`src/rtl/io_input_sync.sv`:
```
// Four-port memory-mapped input block: 2-flop synchronizers, whole-word
// debounce, per-port change flags cleared on status read, and a level IRQ.
module io_input_sync #(
    parameter int DEBOUNCE_CYCLES = 4,
    parameter int CNT_W           = 16
) (
    input  logic        io_clk,
    input  logic        reset,
    input  logic [31:0] addr,
    input  logic        read_io_enable,
    input  logic [31:0] in_port0,
    input  logic [31:0] in_port1,
    input  logic [31:0] in_port2,
    input  logic [31:0] in_port3,
    output logic [31:0] io_read_data,
    output logic        io_irq
);

    localparam logic [CNT_W-1:0] CNT_LAST = CNT_W'(DEBOUNCE_CYCLES - 1);

    localparam logic [5:0] ADDR_PORT0  = 6'b110000;
    localparam logic [5:0] ADDR_PORT1  = 6'b110001;
    localparam logic [5:0] ADDR_PORT2  = 6'b110010;
    localparam logic [5:0] ADDR_PORT3  = 6'b110011;
    localparam logic [5:0] ADDR_STATUS = 6'b110100;

    logic [3:0][31:0] in_bus;
    logic [3:0][31:0] stable_bus;
    logic [3:0]       chg_set;
    logic [3:0]       chg_reg;
    logic [3:0]       chg_next;
    logic [31:0]      read_data_reg;
    logic [31:0]      sel_data;
    logic             irq_reg;
    logic             read_clear;
    logic             addr_unused;

    assign in_bus[0] = in_port0;
    assign in_bus[1] = in_port1;
    assign in_bus[2] = in_port2;
    assign in_bus[3] = in_port3;

    // Only the word offset within the block is decoded.
    assign addr_unused = ^{addr[31:8], addr[1:0]};

    generate
        for (genvar gi = 0; gi < 4; gi++) begin : g_port
            logic [31:0]      sync1_reg;
            logic [31:0]      sync2_reg;
            logic [31:0]      cand_reg;
            logic [31:0]      stable_reg;
            logic [CNT_W-1:0] cnt_reg;

            always_ff @(posedge io_clk) begin
                if (reset) begin
                    sync1_reg  <= '0;
                    sync2_reg  <= '0;
                    cand_reg   <= '0;
                    stable_reg <= '0;
                    cnt_reg    <= '0;
                end else begin
                    sync1_reg <= in_bus[gi];
                    sync2_reg <= sync1_reg;
                    if (sync2_reg != cand_reg) begin
                        cand_reg <= sync2_reg;
                        cnt_reg  <= '0;
                    end else if (cnt_reg != CNT_LAST) begin
                        cnt_reg <= cnt_reg + CNT_W'(1);
                    end else if (stable_reg != cand_reg) begin
                        // Counter stays saturated; a later mismatch reloads it.
                        stable_reg <= cand_reg;
                    end
                end
            end

            assign chg_set[gi]    = (sync2_reg == cand_reg) && (cnt_reg == CNT_LAST) &&
                                    (stable_reg != cand_reg);
            assign stable_bus[gi] = stable_reg;
        end
    endgenerate

    always_comb begin
        sel_data = '0;
        case (addr[7:2])
            ADDR_PORT0:  sel_data = stable_bus[0];
            ADDR_PORT1:  sel_data = stable_bus[1];
            ADDR_PORT2:  sel_data = stable_bus[2];
            ADDR_PORT3:  sel_data = stable_bus[3];
            ADDR_STATUS: sel_data = {28'b0, chg_reg};
            default:     sel_data = '0;
        endcase
    end

    assign read_clear = read_io_enable && (addr[7:2] == ADDR_STATUS);
    // A new acceptance wins over a clearing read in the same cycle.
    assign chg_next   = (chg_reg & ~{4{read_clear}}) | chg_set;

    always_ff @(posedge io_clk) begin
        if (reset) begin
            chg_reg       <= '0;
            read_data_reg <= '0;
            irq_reg       <= 1'b0;
        end else begin
            chg_reg <= chg_next;
            irq_reg <= |chg_reg;
            if (read_io_enable) begin
                read_data_reg <= sel_data;
            end
        end
    end

    assign io_read_data = read_data_reg;
    assign io_irq       = irq_reg;

endmodule

```
`config.mk`:
```
export PLATFORM = asap7
export DESIGN_NAME = io_input_sync
export DESIGN_NICKNAME = d
export VERILOG_FILES = /design/src/rtl/io_input_sync.sv
export SDC_FILE = /design/constraint.sdc
export NUM_CORES = 1
export LEC_CHECK = 0
export ABC_AREA = 1
export BUFFER_PORTS_ARGS = -buffer_cell BUFx3_ASAP7_75t_R
export CAP_MARGIN = 10
export CORE_MARGIN = 1
export CORE_UTILIZATION = 37
export CORNER = TC
export CTS_CLUSTER_DIAMETER = 20
export DETAILED_ROUTE_END_ITERATION = 12
export PLACE_DENSITY = 0.59
export SYNTH_ARGS = -nofsm -noshare
export SYNTH_HDL_FRONTEND = slang
export SYNTH_SLANG_ARGS = --single-unit
```
`constraint.sdc`:
```
# times in ps, capacitances in fF
create_clock -name io_clk -period 290 [get_ports io_clk]
set_input_delay 29 -clock io_clk [delete_from_list [all_inputs] [get_ports io_clk]]
set_output_delay 29 -clock io_clk [all_outputs]
set_load 0.5 [all_outputs]
```
Word level (Yosys, flattened, before mapping) --
Index checks and enable logic that the tools add are counted.
Cells by class: add/subtract/negate cells 4, eq/ne operators 25, multiplexer cells 1, bitwise gates (word level) 11, reduce and logical (&&, ||, !) cells 18
Operators with widths (count):
- inequality test 32 bit | 8
- one-hot mux 32 bit (5 select lines) | 1
- == test 32 bit | 4
- adder 16 x 1 -> 16 bit, second input constant | 4
- == test 16 x 2 -> 1 bit, second input constant | 4
- inequality test 16 x 2 -> 1 bit, second input constant | 4
- == test 6 bit, second input constant | 5
- AND reduction 3 bit | 4
- logical AND 1 bit | 9
- inverter 1 bit | 8
- OR reduction 2 bit | 4
- AND 4 bit | 1
- inverter 4 bit | 1
- OR 4 bit | 1
- OR reduction 4 bit | 1
Word-level totals: bits in registers 613, logic and storage cells 82

Logic depth before layout (Yosys ltp) --
Gate-level depths: netlist of run 1.
depth after elaboration 5, gate-level depth with buffers 12, gate-level depth less buffers 10

Worst setup path after synthesis of run 1 --
Ideal clock, no wire load.
path kind register -> register, start reg g_port[2].cand_reg[26], end reg g_port[2].stable_reg[20], arrival time 263.4 ps, path slack 5.1 ps, cell stages (with the launch flop) 11, path buffers 2, period minus slack after synthesis 284.9 ps, cell sequence DFFHQNx1 -> XNOR2x1 -> NAND2x1 -> NOR2x1 -> NAND2x1 -> NOR2x1 -> AOI21x1 -> BUFx6f -> BUFx2 -> NAND3x1 -> AOI21x1
On the way: cells in the longest elaborated chain, start to end 3, elaborated cells on any way between the ends 4, classes of those cells eq/ne (2); bitwise (1); reduce/logical (1)
Ends and longest elaborated chain:
- from (decl) | RTL line 50 | logic [31:0] cand_reg;
- from (signal assigned) | RTL line 65 | cand_reg <= sync2_reg;
- inequality test 32 bit | RTL line 64 | if (sync2_reg != cand_reg) begin
- inverter 1 bit (no source line)
- AND reduction 3 bit (no source line) *
- to (signal assigned) | RTL line 71 | stable_reg <= cand_reg;
- to (decl) | RTL line 51 | logic [31:0] stable_reg;
Every way passes the cells marked *; elsewhere a longest branch is shown, timed or not. A chain may end at the register's enable or synchronous reset.

Final worst setup path of run 1 --
start reg g_port[3].cand_reg[29], end reg g_port[3].stable_reg[11]
On the way: cells in the longest elaborated chain, start to end 3, elaborated cells on any way between the ends 4, classes of those cells eq/ne (2); bitwise (1); reduce/logical (1)
Ends and longest elaborated chain (RTL line):
- from (decl) | 50
- from (signal assigned) | 65
- inequality test 32 bit | 64
- inverter 1 bit (no source line)
- AND reduction 3 bit (no source line) *
- to (signal assigned) | 71
- to (decl) | 51
Marked as above.

==> implementation parameters, run 1 <==
Parameter                              Value

Global routing
  Pin count of the biggest net entering global routing ... 53
  Residual overflow from global routing ... 0
  First-pass GRT wire length ... 11970 um
  Total global-route track usage ... approximately 7.7%
  Vias in the first global route ... around 23000

Finish
  Fraction of layout cells with a size suffix above 1 ... a little under 40%
  Number of nets in the layout ... 3813
  Area used by multi-input combinational logic ... 196.9 um2
  Filler cells ... about 5300
  Synthesis-to-layout area growth ... 23.59%
  Most common library cell in the layout ignoring fill and taps ... DFFHQNx1_ASAP7_75t_R
  Commonest cells after routing, fill and taps aside ... DFFHQNx1_ASAP7_75t_R, BUFx2_ASAP7_75t_R, NOR2x1_ASAP7_75t_R
  Diode insertion count for antenna repair ... 0
  Sequential cell area ... 178.8 um2

Synth
  Average footprint of a synthesized cell ... 0.1422 um2
  Syn Nets ... between 2000 and 3000
  Largest area contributor in the netlist ... DFFHQNx1_ASAP7_75t_R
  Synthesis warning total ... 1
  Post-synthesis sequential area ratio ... 44.66%
  Synthesized flop and latch total ... 613
  Post-synth design cell area ... approximately 400 um2
  Top cell type's share of synthesized area ... 44.66%
  Yosys cell types ... 37
  Gate count after technology mapping ... 2814
  Synth top area cells ... DFFHQNx1_ASAP7_75t_R, NOR2x1_ASAP7_75t_R, XNOR2x1_ASAP7_75t_R

Power
  Worst vdd rail ir drop ... about 8.3 mV
  Power density cells ... ~10000 mW/mm2
  Standby leakage power ... approximately 470 nW

Placed design
  Port Buf Inserts ... roughly 170
  Worst setup slack before clock tree synthesis ... -5.566 ps
  Global placer's final weighted congestion ... just under 0.6
  HPWL after detailed placement ... between 5000 and 6000 um

Floorplanning
  Vertical die dimension ... ~35 um
  Io pins ... about 200
  Placeable Area ... about 0.0011 mm2
  Die area ... between 0.001 and 0.0015 mm2
  Effective utilization at floorplan ... a little under two fifths
  Horiz. Die Dim ... around 35 um
  Row Count ... about 120

Detailed routing
  Average wire per cell in the routed design ... 1.965 um
  Number of DRC markers after the initial detailed-route iteration ... ~360
  Final routed wirelength across all metal layers ... a little under 8000 um
  Antenna-violating nets left ... 0
  Vias per std cell ... 6.039
  First drt pass iteration count ... 4
  Overall via count from detail_route ... between 20000 and 25000
  DR DRC count ... 0

Timing
  Slew HR ... 60.86%
  Layout Skew ... 9.825 ps
  Fmax ... 3.301 GHz
  Post-Route Hold Slack ... around 11 ps
  Number of setup violations in the final report ... about 120
  Final worst setup slack ... -12.94 ps
  Total count of hold-check failures in the final report ... 0
  RSZ-0062 raised after global routing ... yes
  Worst-margin pin slew ... 125.2 ps
  Period minus WS final ... approximately 300 ps
  Slew Limit Fails ... 0
  Period Utilization, post-route ... 104.5%

Job
  Max-cap violations ... 0

Critical path
  Biggest fanout along the worst timing path ... 6
  Critical path capture point type ... flip-flop
  Critical path startpoint category ... flip-flop
  Required arrival time at the worst endpoint ... 365 ps
  Critical path class ... flip-flop to flip-flop
  CP arrival ... ~380 ps

Clock tree
  H-tree depth ... 2
  Clk Tree Root Cell ... BUFx8_ASAP7_75t_R
  Worst-Skew Late Latency ... 97 ps
  Clock buffer count from CTS ... 36
  CTS clock-pin slew for the worst setup and hold paths ... approximately 19 ps
  CTS tree ... built
  Number of buffers on the longest clock path ... 3
  Number of clock sinks seen by CTS ... 613

Run status
  Violated checks ... negative setup slack
  Status ... finished, violations left

Hold path
  Worst min-delay path class ... primary input to flip-flop
[cell families (layout without fill, tap and decap cells)]
group,Yosys count,in the layout,synth area share (%)
flops,613,613,44.66
simple gates,1083,1083,26.22
buf+inv,480,1341,6.805
compound gates,342,342,9.946
xor+xnor,296,296,12.36
[cell type report]
class / instances / share of cell area [%]
multi-input combinational: 1721 / 39.81
sequential: 613 / 36.15
timing repair buffer: 921 / 15.84
inverter: 357 / 3.189
clock buffer: 53 / 2.915
tap: 303 / 1.786
clock inverter: 10 / 0.3095
[synth_stat cells]
cell type             number
OA21x2_ASAP7_75t_R        30
AOI21x1_ASAP7_75t_R      117
NOR3x2_ASAP7_75t_R         1
NOR2x1_ASAP7_75t_R       408
AND4x1_ASAP7_75t_R        11
INVx1_ASAP7_75t_R        355
OR3x1_ASAP7_75t_R         20
AOI22x1_ASAP7_75t_R        3
AO22x1_ASAP7_75t_R        28
XNOR2x1_ASAP7_75t_R      138
INVx3_ASAP7_75t_R          1
BUFx3_ASAP7_75t_R         13
AND5x1_ASAP7_75t_R         1
AND3x1_ASAP7_75t_R        61
BUFx12f_ASAP7_75t_R        7
NAND3x1_ASAP7_75t_R       89
XNOR2x2_ASAP7_75t_R       87
BUFx4_ASAP7_75t_R          1
NOR3x1_ASAP7_75t_R         5
DFFHQNx1_ASAP7_75t_R     613
AO21x1_ASAP7_75t_R        58
BUFx6f_ASAP7_75t_R        14
BUFx4f_ASAP7_75t_R         1
OAI21x1_ASAP7_75t_R       84
AOI221x1_ASAP7_75t_R      17
AOI211x1_ASAP7_75t_R       1
NOR2x2_ASAP7_75t_R        25
AND2x2_ASAP7_75t_R       180
AND2x4_ASAP7_75t_R        20
NAND2x2_ASAP7_75t_R        4
OR4x1_ASAP7_75t_R          6
OR2x2_ASAP7_75t_R          4
NAND2x1_ASAP7_75t_R      248
BUFx2_ASAP7_75t_R         87
XOR2x2_ASAP7_75t_R        71
INVx2_ASAP7_75t_R          1
OA211x2_ASAP7_75t_R        4
[worst max-delay path: stages, from the launching register on]
cell and delay (ps):
DFFHQNx1_ASAP7_75t_R 63, BUFx3_ASAP7_75t_R 28, XOR2x2_ASAP7_75t_R 33, NOR2x1_ASAP7_75t_R 11, AND2x2_ASAP7_75t_R 23, NAND2x2_ASAP7_75t_R 14, NOR2x2_ASAP7_75t_R 15, NAND2x2_ASAP7_75t_R 18
BUFx6f_ASAP7_75t_R 25, BUFx12f_ASAP7_75t_R 20, NAND3x1_ASAP7_75t_R 12, AOI21x1_ASAP7_75t_R 13
[per-layer routing]
layer	GRT usage, %	up-vias	routed length (um)	part of all wire [%]
M3	15.83	716	3799	49
M6	0	0	0	0
M7	0	-	0	0
M2	18.65	13080	3384	43
M5	1.533	0	211	2.7
M4	1.519	164	419	5.4
M1	-	10060	-	-
[final timing paths]
path,start,endpoint,slack [ps],cells after the start
hold reg to reg,g_port[1].sync1_reg[3],g_port[1].sync2_reg[3],39,1
hold / removal,addr[4],io_read_data[2],11,4
setup / recovery,g_port[3].cand_reg[29],g_port[3].stable_reg[11],-13,11
setup reg to reg,g_port[3].cand_reg[29],g_port[3].stable_reg[11],-13,11
[report_power, final]
group	leakage (nW)	internal, mW	switching [mW]
combinational	307	0.325	0.255
sequential	137	2.56	0.0571
clock	23.9	1.07	0.920
[metrics by stage]
| stage | area (um2) | TNS [ps] | power (mW) | utilization, % | cells |
|---|---|---|---|---|---|
| 5_1_grt | 494.6 | -2162 | 5.319 | 46.11 | 3978 |
| 3_5_place_dp | 431.2 | -217.8 | 3.142 | 40.20 | 3345 |
| 6_report | 494.6 | -732.9 | 5.192 | 46.11 | 3978 |
| 2_1_floorplan | 400.2 | 0 | 3.033 | - | 2814 |
| 4_1_cts | 490.0 | -581.7 | 5.211 | 45.68 | 3963 |
| 3_3_place_gp | 431.2 | -179.2 | 3.141 | 40.20 | 3345 |
[repair_timing]
item	CTS	global route
pin swaps	32	23
hold buffers	539	0
setup buffers	12	8
resized for setup	38	54
gates cloned	4	7
endpoints found under the hold margin	178	0
setup endpoints to repair	115	138
No activity file was read; power rests on OpenSTA's default activity.
==> run 2, diff against run 1 <==
--- a/config.mk
+++ b/config.mk
@@ -6,14 +6,14 @@
 export NUM_CORES = 1
 export LEC_CHECK = 0
 export ABC_AREA = 1
-export BUFFER_PORTS_ARGS = -buffer_cell BUFx3_ASAP7_75t_R
 export CAP_MARGIN = 10
 export CORE_MARGIN = 1
 export CORE_UTILIZATION = 37
 export CORNER = TC
 export CTS_CLUSTER_DIAMETER = 20
 export DETAILED_ROUTE_END_ITERATION = 12
-export PLACE_DENSITY = 0.59
+export DONT_BUFFER_PORTS = 1
+export PLACE_DENSITY = 0.57
 export SYNTH_ARGS = -nofsm -noshare
 export SYNTH_HDL_FRONTEND = slang
 export SYNTH_SLANG_ARGS = --single-unit
==> constraint.sdc (replaced) <==
# times in ps, capacitances in fF
create_clock -name io_clk -period 278 [get_ports io_clk]
set_input_delay 27.8 -clock io_clk [delete_from_list [all_inputs] [get_ports io_clk]]
set_output_delay 27.8 -clock io_clk [all_outputs]
set_load 0.5 [all_outputs]
==> implementation parameters, run 2 (synthesis results as in run 1) <==
Parameter                              Value

Run status
  Status ... finished, violations left
  Violated checks ... negative setup slack

Floorplanning
  Placeable Area ... between 0.001 and 0.0015 mm2
  Io pins ... roughly 200
  Horiz. Die Dim ... about 35 um
  Vertical die dimension ... around 35 um
  Effective utilization at floorplan ... roughly 37%
  Die area ... 0.001217 mm2
  Row Count ... approximately 120

Timing
  Number of setup violations in the final report ... between 200 and 250
  RSZ-0062 raised after global routing ... yes
  Layout Skew ... roughly 11 ps
  Total negative setup slack ... -4228 ps
  Period Utilization, post-route ... 111.9%
  Worst-margin pin slew ... between 200 and 250 ps
  Slew HR ... 36.42%
  Slew Limit Fails ... 0
  Final worst setup slack ... -32.95 ps
  Total count of hold-check failures in the final report ... 0
  Period minus WS final ... 311.0 ps
  Fmax ... about 3.2 GHz

Finish
  Number of nets in the layout ... just under 4000
  Diode insertion count for antenna repair ... 0
  Commonest cells after routing, fill and taps aside ... BUFx2_ASAP7_75t_R, DFFHQNx1_ASAP7_75t_R, NOR2x1_ASAP7_75t_R
  Synthesis-to-layout area growth ... 24.74%
  Fraction of layout cells with a size suffix above 1 ... approximately two fifths
  Filler cells ... slightly below 5000
  Post-Layout Cell Count ... a little over 4000
  Layout Cell Area excl Fill ... ~500 um2
  Final core occ ... 46.54%
  Most common library cell in the layout ignoring fill and taps ... BUFx2_ASAP7_75t_R

Power
  Worst vdd rail ir drop ... between 9 and 10 mV
  Standby leakage power ... ~480 nW
  Power density cells ... 10770 mW/mm2

Critical path
  Worst R2R End ... g_port[3].stable_reg[3]
  Critical path capture point type ... flip-flop
  Reg2Reg Setup Slack ... -33 ps
  Sum of buffers and inverters on the critical path ... 3
  Crit path max-delay cell type ... DFFHQNx1_ASAP7_75t_R
  Critical path class ... flip-flop to flip-flop
  CP arrival ... around 380 ps
  Required arrival time at the worst endpoint ... between 300 and 400 ps
  Ordered list of cells on the worst path ... BUFx6f, XOR2x2, NOR2x1, AND2x2, NAND2x2, NOR2x1, NAND2x2, BUFx6f, BUFx12f, NAND3x1, AOI21x1
  Critical path startpoint category ... flip-flop
  Biggest fanout along the worst timing path ... 6
  FF-to-FF Start ... g_port[3].cand_reg[25]
  Max stage delay on crit path ... roughly 65 ps
  Top cell family by delay on the critical path ... simple AND/OR/NAND/NOR gates
  Number of cells traversed by the worst register-to-register path ... 11

Clock tree
  Number of clock sinks seen by CTS ... 613
  H-tree depth ... 2
  Number of buffers on the longest clock path ... 3
  CTS tree ... built
  Worst-Skew Late Latency ... slightly below 100 ps
  Clk Tree Root Cell ... BUFx8_ASAP7_75t_R
  CTS clock-pin slew for the worst setup and hold paths ... 18 ps
  Clock buffer count from CTS ... 36

Detailed routing
  Final routed wirelength across all metal layers ... roughly 8200 um
  Antenna-violating nets left ... 0
  DR DRC count ... 0
  Average wire per cell in the routed design ... slightly above 2 um
  Number of DRC markers after the initial detailed-route iteration ... ~290
  Vias per std cell ... 6.124
  First drt pass iteration count ... 3
  Overall via count from detail_route ... ~25000

Placed design
  Global placer's final weighted congestion ... about 0.58
  Port Buf Inserts ... 0
  Post-placement cell area ... 424.4 um2
  Worst setup slack before clock tree synthesis ... -25.04 ps
  HPWL after detailed placement ... 5939 um
  Cell count after placement ... 3267

Hold path
  Endpoint with the worst hold slack ... io_read_data[13]
  Hold path start ... read_io_enable
  Depth of the worst hold-timing path ... 2
  Worst min-delay path class ... primary input to flip-flop

Global routing
  Vias in the first global route ... around 25000
  First-pass GRT wire length ... between 10000 and 15000 um
  Residual overflow from global routing ... 0
  Total global-route track usage ... 8.132%
  Pin count of the biggest net entering global routing ... 57

Job
  Max-cap violations ... 0
## run 2: cell count changes in the layout (fill, tap and decap cells not counted), sizes merged
cell / delta
BUF: +48
INV: +3
AND2: +2
## run 2: power by group
group / switching, mW / total, mW / internal (mW)
Sequential: 0.0601 / 2.74 / 2.68
Combinational: 0.266 / 0.583 / 0.317
Clock: 0.960 / 2.06 / 1.10
Total: 1.29 / 5.38 / 4.09
## run 2: metal layers
layer  wire length, um  global-route usage [%]
M7                   0                       0
M6                   0                       0
M5                 240                   1.722
M4                 504                   1.760
M3                4191                   17.58
M2                3307                   18.32
## run 2: what timing repair did
action | 4_1_cts | 5_1_grt
endpoints found under the hold margin | 196 | 0
setup buffers | 28 | 10
resized for setup | 58 | 61
gates cloned | 8 | 6
hold buffers | 650 | 0
endpoints found under the setup margin | 171 | 195
pin swaps | 23 | 33
## run 2: how the worst max path moves through the flow
| stage | start | end | cells past startpoint |
|---|---|---|---|
| 2_1_floorplan | g_port[2].cand_reg[12] | g_port[2].stable_reg[13] | 11 |
| 3_3_place_gp | g_port[0].cand_reg[25] | g_port[0].stable_reg[28] | 11 |
| 3_5_place_dp | g_port[2].cand_reg[14] | g_port[2].cnt_reg[4] | 10 |
| 4_1_cts | g_port[1].cand_reg[11] | g_port[1].stable_reg[9] | 10 |
| 5_1_grt | g_port[0].cand_reg[19] | g_port[0].stable_reg[9] | 11 |
| 6_report | g_port[3].cand_reg[25] | g_port[3].stable_reg[3] | 11 |
## run 2: final cells by class
type	instances	area, um2	share of cell area, %
inverter	357	15.85	3.175
multi-input combinational	1723	198.2	39.69
tap	303	8.835	1.770
timing repair buffer	972	81.74	16.37
clock inverter	13	1.823	0.3651
clock buffer	50	14.07	2.818
sequential	613	178.8	35.81
## run 2: through the flow
step	power [mW]	hold slack, ps
2_1_floorplan	3.163	34.83
3_3_place_gp	3.227	29.84
3_5_place_dp	3.230	29.60
4_1_cts	5.402	2.957
5_1_grt	5.509	1.087
6_report	5.378	7.474
==> run 3, diff against run 2 <==
--- a/config.mk
+++ b/config.mk
@@ -7,6 +7,7 @@
 export LEC_CHECK = 0
 export ABC_AREA = 1
 export CAP_MARGIN = 10
+export CORE_ASPECT_RATIO = 0.7
 export CORE_MARGIN = 1
 export CORE_UTILIZATION = 37
 export CORNER = TC
@@ -14,6 +15,7 @@
 export DETAILED_ROUTE_END_ITERATION = 12
 export DONT_BUFFER_PORTS = 1
 export PLACE_DENSITY = 0.57
+export SETUP_SLACK_MARGIN = 30.0
 export SYNTH_ARGS = -nofsm -noshare
 export SYNTH_HDL_FRONTEND = slang
 export SYNTH_SLANG_ARGS = --single-unit
==> implementation parameters, run 3 (synthesis results as in run 1) <==
Parameter                              Value

Run status
  Status ... finished, violations left
  Violated checks ... negative setup slack

Floorplanning
  Horiz. Die Dim ... roughly 41 um
  Effective utilization at floorplan ... between 30% and 40%
  Row Count ... slightly above 100
  Vertical die dimension ... approximately 30 um
  Io pins ... around 200
  Die area ... about 0.0012 mm2
  Placeable Area ... around 0.0011 mm2

Clock tree
  CTS tree ... built
  Worst-Skew Late Latency ... about 110 ps
  H-tree depth ... 1
  Clk Tree Root Cell ... BUFx8_ASAP7_75t_R
  Number of clock sinks seen by CTS ... between 600 and 700
  Number of buffers on the longest clock path ... 3
  Clock buffer count from CTS ... 31
  CTS clock-pin slew for the worst setup and hold paths ... roughly 21 ps

Placed design
  Worst setup slack before clock tree synthesis ... -131.5 ps
  HPWL after detailed placement ... approximately 6000 um
  Port Buf Inserts ... 0
  Global placer's final weighted congestion ... roughly 0.57
  Cell count after placement ... between 3000 and 4000

Timing
  Final worst setup slack ... -34.34 ps
  Total count of hold-check failures in the final report ... 0
  Layout Skew ... 14.11 ps
  RSZ-0062 raised after global routing ... yes
  Slew Limit Fails ... 0
  Total negative setup slack ... -4392 ps
  Worst-margin pin slew ... between 150 and 200 ps
  Slew HR ... about two fifths
  Period minus WS final ... 312.3 ps
  Fmax ... 3.202 GHz
  Period Utilization, post-route ... 112.4%
  Number of setup violations in the final report ... ~180

Detailed routing
  Average wire per cell in the routed design ... ~2.2 um
  DR DRC count ... 0
  First drt pass iteration count ... 4
  Vias per std cell ... 6.339
  Antenna-violating nets left ... 0
  Number of DRC markers after the initial detailed-route iteration ... 376
  M2 Routed Length ... around 3800 um
  Overall via count from detail_route ... about 26000
  M4 WL post-DR ... between 500 and 600 um
  M3 WL ... approximately 4300 um
  Final routed wirelength across all metal layers ... around 8800 um

Critical path
  Required arrival time at the worst endpoint ... 362 ps
  Critical path class ... flip-flop to flip-flop
  Biggest fanout along the worst timing path ... 8
  Critical path capture point type ... flip-flop
  Critical path startpoint category ... flip-flop
  CP arrival ... between 300 and 400 ps

Global routing
  Vias in the first global route ... between 20000 and 25000
  Pin count of the biggest net entering global routing ... a little over 90
  Residual overflow from global routing ... 0
  First-pass GRT wire length ... roughly 13000 um
  Total global-route track usage ... 8.467%

Power
  Standby leakage power ... around 500 nW
  Power density cells ... between 10000 and 15000 mW/mm2
  Worst vdd rail ir drop ... 5.500 mV

Finish
  Number of nets in the layout ... 3952
  Diode insertion count for antenna repair ... 0
  Post-Layout Cell Count ... around 4100
  Commonest cells after routing, fill and taps aside ... BUFx2_ASAP7_75t_R, DFFHQNx1_ASAP7_75t_R, NOR2x1_ASAP7_75t_R
  Fraction of layout cells with a size suffix above 1 ... a little over two fifths
  Synthesis-to-layout area growth ... 26.26%
  Most common library cell in the layout ignoring fill and taps ... BUFx2_ASAP7_75t_R

Hold path
  Worst min-delay path class ... primary input to flip-flop

Job
  Max-cap violations ... 0
[run 3: cell count changes in the layout (fill, tap and decap cells not counted), sizes merged]
cell / previous run / this run
AND2: 202 / 203
BUF: 1022 / 1107
CKINVDC: 2 / 1
[run 3: cell type report]
class / instances / area, um2
fillers: 4850 / 565.3
multi-input cells: 1724 / 200.2
flip-flops and latches: 613 / 178.8
repair buffers: 1062 / 89.46
inverters: 357 / 15.92
clock buffers: 45 / 12.23
well taps: 253 / 7.377
clock inverters: 12 / 1.268
[run 3: repair_timing]
| action | 4_1_cts | 5_1_grt |
|---|---|---|
| gates cloned | 20 | 5 |
| endpoints found under the hold margin | 295 | 84 |
| hold buffers | 658 | 106 |
| pin swaps | 58 | 29 |
| endpoints found under the setup margin | 318 | 335 |
| setup buffers | 34 | 10 |
[run 3: per-stage QoR]
| stage | hold slack (ps) | instance area [um2] | total power [mW] | utilization (%) |
|---|---|---|---|---|
| 2_1_floorplan | 34.83 | 401.3 | 3.164 | - |
| 3_3_place_gp | 28.54 | 419.9 | 3.221 | 39.22 |
| 3_5_place_dp | 28.67 | 419.9 | 3.225 | 39.22 |
| 4_1_cts | -33.65 | 493.7 | 5.204 | 46.11 |
| 5_1_grt | 0.3481 | 505.3 | 5.344 | 47.20 |
| 6_report | 6.114 | 505.3 | 5.220 | 47.20 |
[run 3: metal layers]
layer / global-route usage, % / part of all wire (%) / vias to the layer above
M7: 0 / 0 / -
M6: 0 / 0 / 0
M5: 1.272 / 2.3 / 0
M1: - / - / 10330
M3: 17.31 / 49 / 1009
M2: 21.25 / 43 / 14250
M4: 1.277 / 5.9 / 184
[run 3: worst paths after layout]
kind / slack [ps] / startpoint / to / cells after the start
setup reg to reg: -34 / g_port[3].cand_reg[30] / g_port[3].stable_reg[4] / 11
hold / removal: 6 / in_port2[4] / g_port[2].sync1_reg[4] / 6
hold reg to reg: 37 / g_port[0].sync1_reg[16] / g_port[0].sync2_reg[16] / 1
setup / recovery: -34 / g_port[3].cand_reg[30] / g_port[3].stable_reg[4] / 11
[run 3: power breakdown]
group	switching [mW]	total, mW	internal (mW)
sequential	0.0614	2.73	2.67
combinational	0.279	0.627	0.347
clock	0.916	1.87	0.950
[run 3: critical path: stages (launching register included)]
cell and delay [ps]:
DFFHQNx1_ASAP7_75t_R 61, BUFx3_ASAP7_75t_R 27, XOR2x2_ASAP7_75t_R 34, NOR2x1_ASAP7_75t_R 9, AND2x2_ASAP7_75t_R 24, NAND2x2_ASAP7_75t_R 17, NOR2x1_ASAP7_75t_R 18, NAND2x2_ASAP7_75t_R 22
BUFx6f_ASAP7_75t_R 26, BUFx12f_ASAP7_75t_R 24, NAND3x2_ASAP7_75t_R 11, AOI21x1_ASAP7_75t_R 12
